--- src/rtl/fifo_pkg.sv ---
// fifo_pkg: shared constants and types for the async FIFO read-side logic
package fifo_pkg;
  localparam int WIDTH_DEF = 8;
  localparam int RD_LAT = 1;
  localparam int OBUF_DEPTH = 2;
  typedef logic [1:0] occ_t;
endpackage

--- src/rtl/stream_obuf.sv ---
// stream_obuf: 2-entry register FIFO holding words captured from the async FIFO
module stream_obuf
  import fifo_pkg::*;
#(
  parameter int WIDTH = WIDTH_DEF
) (
  input  logic             clk,
  input  logic             rst_n,
  input  logic             push_i,
  input  logic             pop_i,
  input  logic             flush_i,
  input  logic [WIDTH-1:0] data_i,
  output logic [WIDTH-1:0] data_o,
  output occ_t             occ_o
);
  logic [WIDTH-1:0] mem_q [OBUF_DEPTH];
  logic hd_q, hd_d, wr, rd, wa;
  occ_t occ_q, occ_d;
  // With occ = 2 a push is only legal alongside a pop, so the tail slot reuses the departing head.
  always_comb begin
    wr = push_i & ~flush_i;
    rd = pop_i & ~flush_i & (occ_q != '0);
    wa = hd_q ^ occ_q[0];
    occ_d = flush_i ? '0 : occ_t'(occ_q + {1'b0, wr} - {1'b0, rd});
    hd_d = hd_q ^ rd;
  end
  always_ff @(posedge clk or negedge rst_n) begin
    if (!rst_n) begin
      mem_q <= '{default: '0};
      hd_q <= 1'b0;
      occ_q <= '0;
    end else begin
      if (wr) mem_q[wa] <= data_i;
      hd_q <= hd_d;
      occ_q <= occ_d;
    end
  end
  assign data_o = mem_q[hd_q];
  assign occ_o = occ_q;
endmodule

--- src/rtl/fifo_rd_stream.sv ---
// fifo_rd_stream: drains the async FIFO into a valid/ready stream through a 2-word buffer
module fifo_rd_stream
  import fifo_pkg::*;
#(
  parameter int WIDTH = WIDTH_DEF,
  parameter int CNT_W = 16
) (
  input  logic             clk,
  input  logic             rst_n,
  input  logic             enable_i,
  input  logic             flush_i,
  input  logic             fifo_empty_i,
  output logic             fifo_r_en_o,
  input  logic [WIDTH-1:0] fifo_rdata_i,
  output logic             m_valid_o,
  input  logic             m_ready_i,
  output logic [WIDTH-1:0] m_data_o,
  output logic [CNT_W-1:0] pop_cnt_o
);
  logic inflight_q, inflight_d, deq;
  logic [CNT_W-1:0] pop_cnt_q, pop_cnt_d;
  logic [2:0] credit;
  occ_t occ;
  // Credit counts buffered plus in-flight words net of this cycle's pop, so slots are never overcommitted.
  always_comb begin
    deq = m_valid_o & m_ready_i;
    credit = 3'(occ) + 3'(inflight_q) - 3'(deq);
    fifo_r_en_o = rst_n & enable_i & ~flush_i & ~fifo_empty_i & (credit < 3'(OBUF_DEPTH));
    inflight_d = fifo_r_en_o;
    pop_cnt_d = pop_cnt_q + CNT_W'(deq & ~flush_i);
  end
  always_ff @(posedge clk or negedge rst_n) begin
    if (!rst_n) begin
      inflight_q <= 1'b0;
      pop_cnt_q <= '0;
    end else begin
      inflight_q <= inflight_d;
      pop_cnt_q <= pop_cnt_d;
    end
  end
  stream_obuf #(.WIDTH(WIDTH)) u_obuf (
    .clk    (clk),
    .rst_n  (rst_n),
    .push_i (inflight_q),
    .pop_i  (m_ready_i),
    .flush_i(flush_i),
    .data_i (fifo_rdata_i),
    .data_o (m_data_o),
    .occ_o  (occ)
  );
  assign m_valid_o = occ != '0;
  assign pop_cnt_o = pop_cnt_q;
endmodule

--- config.mk ---
export PLATFORM = ihp-sg13g2
export DESIGN_NAME = fifo_rd_stream
export DESIGN_NICKNAME = d
export VERILOG_FILES = /design/src/rtl/fifo_pkg.sv /design/src/rtl/stream_obuf.sv /design/src/rtl/fifo_rd_stream.sv
export SDC_FILE = /design/constraint.sdc
export NUM_CORES = 1
export LEC_CHECK = 0
export BUFFER_PORTS_ARGS = -buffer_cell sg13g2_buf_2
export CORE_ASPECT_RATIO = 0.8
export CORE_MARGIN = 22
export CORE_UTILIZATION = 35
export CTS_CLUSTER_SIZE = 8
export DETAILED_ROUTE_END_ITERATION = 7
export PLACE_DENSITY = 0.64
export REMOVE_ABC_BUFFERS = 1
export SLEW_MARGIN = 0
export SYNTH_ARGS = -nofsm -noshare
export SYNTH_HDL_FRONTEND = slang
export SYNTH_HIERARCHICAL = 1
export SYNTH_SLANG_ARGS = --single-unit
--- constraint.sdc ---
create_clock -name clk -period 3 [get_ports clk]
set_input_delay 0 -clock clk [delete_from_list [all_inputs] [get_ports clk]]
set_output_delay 0 -clock clk [all_outputs]
set_load 0.03 [all_outputs]
==> results.json <==
{
  "run_status": "finished clean",
  "hold_path.startpoint": "m_ready_i",
  "achievable-frequency_ghz": 0.674,
  "hold-path-cell-count": 4,
  "post-cts-setup-buffers": 0,
  "worst_slack_ps": 1520,
  "avgViaCountPerCell": 5.64,
  "synthToLayoutAreaGrowth_pct": 22.5,
  "crit_path_start_kind": "primary input",
  "unique_cell_type_count_in_the_yosys_netlist": 24,
  "power_density_mw_per_mm2": 327,
  "tap-cell-count": 0,
  "max_fanout_violation_count": 0,
  "critical_path_class": "in -> reg",
  "yosysTopAreaCellShare_pct": 58.7,
  "number_of_h_tree_levels": 3,
  "yosysMostFrequentCell": "sg13g2_dfrbpq_1",
  "ys.warnings.count": 4,
  "gp_routability_congestion": 0.500,
  "worstHoldPathType": "in -> reg",
  "worst_r2r_path_depth": 5,
  "cap_violations": 0,
  "drive_above_1_share_pct": 30.6,
  "grt_max_degree": 9,
  "fillerInstances": 493,
  "fp-row-count": 21,
  "final_cell_count_no_fill": 196,
  "drc": 0,
  "synth.top_cells.by_count": "36 x sg13g2_dfrbpq_1, 17 x sg13g2_mux2_1, 15 x sg13g2_xnor2_1",
  "timing.critical_path.to_type": "flop",
  "metal3_length_um": 2150,
  "fin_nets": 208,
  "grt_pass1_wl_um": 8090,
  "clk_transition_reported_paths_ps": 40,
  "yosysTopAreaCell": "sg13g2_dfrbpq_1",
  "place_worst_setup_slack_ps": 1800,
  "ir_worst_vdd_uv": 1790,
  "netlist_instances": 128,
  "drt_pass1_iterations": 4,
  "insertion_delay_ps": 220,
  "metal4RoutedLength_um": 64,
  "final_worst_clock_skew_ps": 1.57,
  "grt_antenna_before_repair": 0,
  "initialDrtViolationCount": 35,
  "final.hold.worst_slack_ps": 87.5,
  "cellLeakagePower_nw": 303,
  "grt.total_usage_pct": 4.02,
  "critical_path_arrival_ps": 1590,
  "die-width_um": 148,
  "core_area_mm2": 0.00819,
  "yosysSeqAreaShare_pct": 58.7,
  "report.final.hold_viol_count": 0,
  "first_global_vias": 1252,
  "cts_hold_buffers": 12,
  "leading_cell_types_by_total_area_after_synthesis": "sg13g2_dfrbpq_1 59%, sg13g2_mux2_1 10%, sg13g2_xnor2_1 7.2%",
  "dp.cells": 171,
  "netlist_area_mm2": 0.00300,
  "final-max-slew-violation-count": 0,
  "post-route-period-util_pct": 49.4,
  "wire_per_inst_um": 26.5,
  "worst_hold_path.endpoint": "u_obuf/occ_o[1]$_DFF_PN0_",
  "r2r_slack_ps": 1800,
  "tritoncts.num_buffers": 9,
  "drt_total_wl_um": 5190,
  "final.setup.tns_ps": 0,
  "cts_max_path_buffers": 2,
  "cts_tree": "done",
  "ioPinCount": 40,
  "cts_root_buf": "sg13g2_buf_4",
  "synth_area_per_cell_um2": 23.5,
  "fp.dieH_um": 127,
  "maximum_fanout_encountered_on_the_critical_timing_path": 8,
  "postSynthRegisterBits": 36,
  "slew_headroom_pct": 85.1,
  "dp_hpwl_um": 3930,
  "globalRoute.totalOverflow": 0,
  "period_needed_ps": 1480,
  "portBuffers": 39,
  "worst_pin_slew_ps": 375,
  "cts_sinks": 36,
  "required_time_at_the_worst_slack_endpoint_ps": 3100,
  "worstReg2RegStart": "u_obuf/occ_o[1]$_DFF_PN0_",
  "floorplan.die_area_mm2": 0.0187,
  "initial_util_pct": 36.7,
  "setup_viol": 0,
  "rsz0062_at_grt": "false",
  "reg2reg_to": "pop_cnt_o[8]$_DFF_PN0_",
  "yosys_most_used_dff": "sg13g2_dfrbpq_1",
  "post_cts.resized_instances": 0,
  "antenna_cells_inserted": 0,
  "drt_metal2_wl_um": 2970,
  "finalPower_w": 0.00120,
  "antenna_left": 0,
  "vias": 1105
}
routing by layer:
layer   vias to the layer above  part of all wire (%)  GRT usage (%)
Metal5                        -                     0              0
Metal3                       16                    41           6.29
Metal1                      607                     -              -
Metal2                      482                    57           10.3
Metal4                        0                   1.2              0
layout by cell type (no fill, tap or decap):
cell and count:
sg13g2_buf_2 39, sg13g2_xor2_1 3, sg13g2_a21oi_1 4, sg13g2_buf_4 9, sg13g2_nand2_1 5, sg13g2_mux2_1 17
sg13g2_inv_1 9, sg13g2_buf_1 7, sg13g2_nor3_2 1, sg13g2_xnor2_1 15, sg13g2_nor3_1 1, sg13g2_dfrbpq_1 36
sg13g2_nand2b_1 2, sg13g2_and4_2 2, sg13g2_and2_1 2, sg13g2_mux2_2 8, sg13g2_nor2b_1 4, sg13g2_nor4_2 1
sg13g2_dlygate4sd3_1 12, sg13g2_and3_1 1, sg13g2_nor2_1 4, sg13g2_nor4_1 2, sg13g2_nand4_1 5, sg13g2_o21ai_1 2
sg13g2_nand3_1 5
cell type report:
| class | count | area (um^2) | share of cell area [%] |
|---|---|---|---|
| clock buffer | 9 | 131 | 3.55 |
| inverter | 5 | 27.2 | 0.740 |
| sequential | 36 | 1760 | 47.9 |
| multi-input combinational | 84 | 1140 | 30.9 |
| clock inverter | 4 | 21.8 | 0.592 |
| timing repair buffer | 58 | 601 | 16.3 |
registers in the layout, indices dropped and copies added (netlist names):
register,count
inflight_q,1
pop_cnt_o,16
u_obuf/hd_q,1
u_obuf/mem_q,16
u_obuf/occ_o,2
power breakdown:
group	switching, W	internal, W	total (W)
registers	0.0000278	0.000734	0.000761
clock network	0.000108	0.000114	0.000222
logic	0.000107	0.000114	0.000220
stage by stage:
stage	utilization (%)	cell area (um^2)
3_3_place_gp	40.7	3330
4_1_cts	44.9	3680
2_1_floorplan	-	2930
3_5_place_dp	40.7	3330
5_1_grt	44.9	3680
6_report	44.9	3680
how the worst max path moves through the flow:
stage                      startpoint                 endpoint  slack, ps  depth (start not counted)
2_1_floorplan  pop_cnt_o[1]$_DFF_PN0_  pop_cnt_o[11]$_DFF_PN0_       1800                          4
3_3_place_gp   pop_cnt_o[1]$_DFF_PN0_   pop_cnt_o[8]$_DFF_PN0_       1840                          5
3_5_place_dp   pop_cnt_o[1]$_DFF_PN0_   pop_cnt_o[8]$_DFF_PN0_       1800                          5
4_1_cts                         rst_n     inflight_q$_DFF_PN0_       1490                          7
5_1_grt                         rst_n     inflight_q$_DFF_PN0_       1440                          7
6_report                        rst_n     inflight_q$_DFF_PN0_       1520                          7
cell families after synthesis:
group                     Yosys count  share of synthesized area [%]
xor gates and xnor gates           18                           8.70
AOI/OAI and AO/OA                   6                           1.81
DFF                                36                           58.7
muxes                              25                           15.6
and+or+nand+nor                    35                           11.7
buffers and inverters               8                           3.50
critical path, cell delays in order:
cell and delay (ps):
sg13g2_dlygate4sd3_1 350, sg13g2_buf_2 120, sg13g2_buf_1 200, sg13g2_buf_1 240
sg13g2_nand2_1 90, sg13g2_nor4_1 170, sg13g2_dlygate4sd3_1 420
Note: power is estimated with default switching activity, not from simulation.
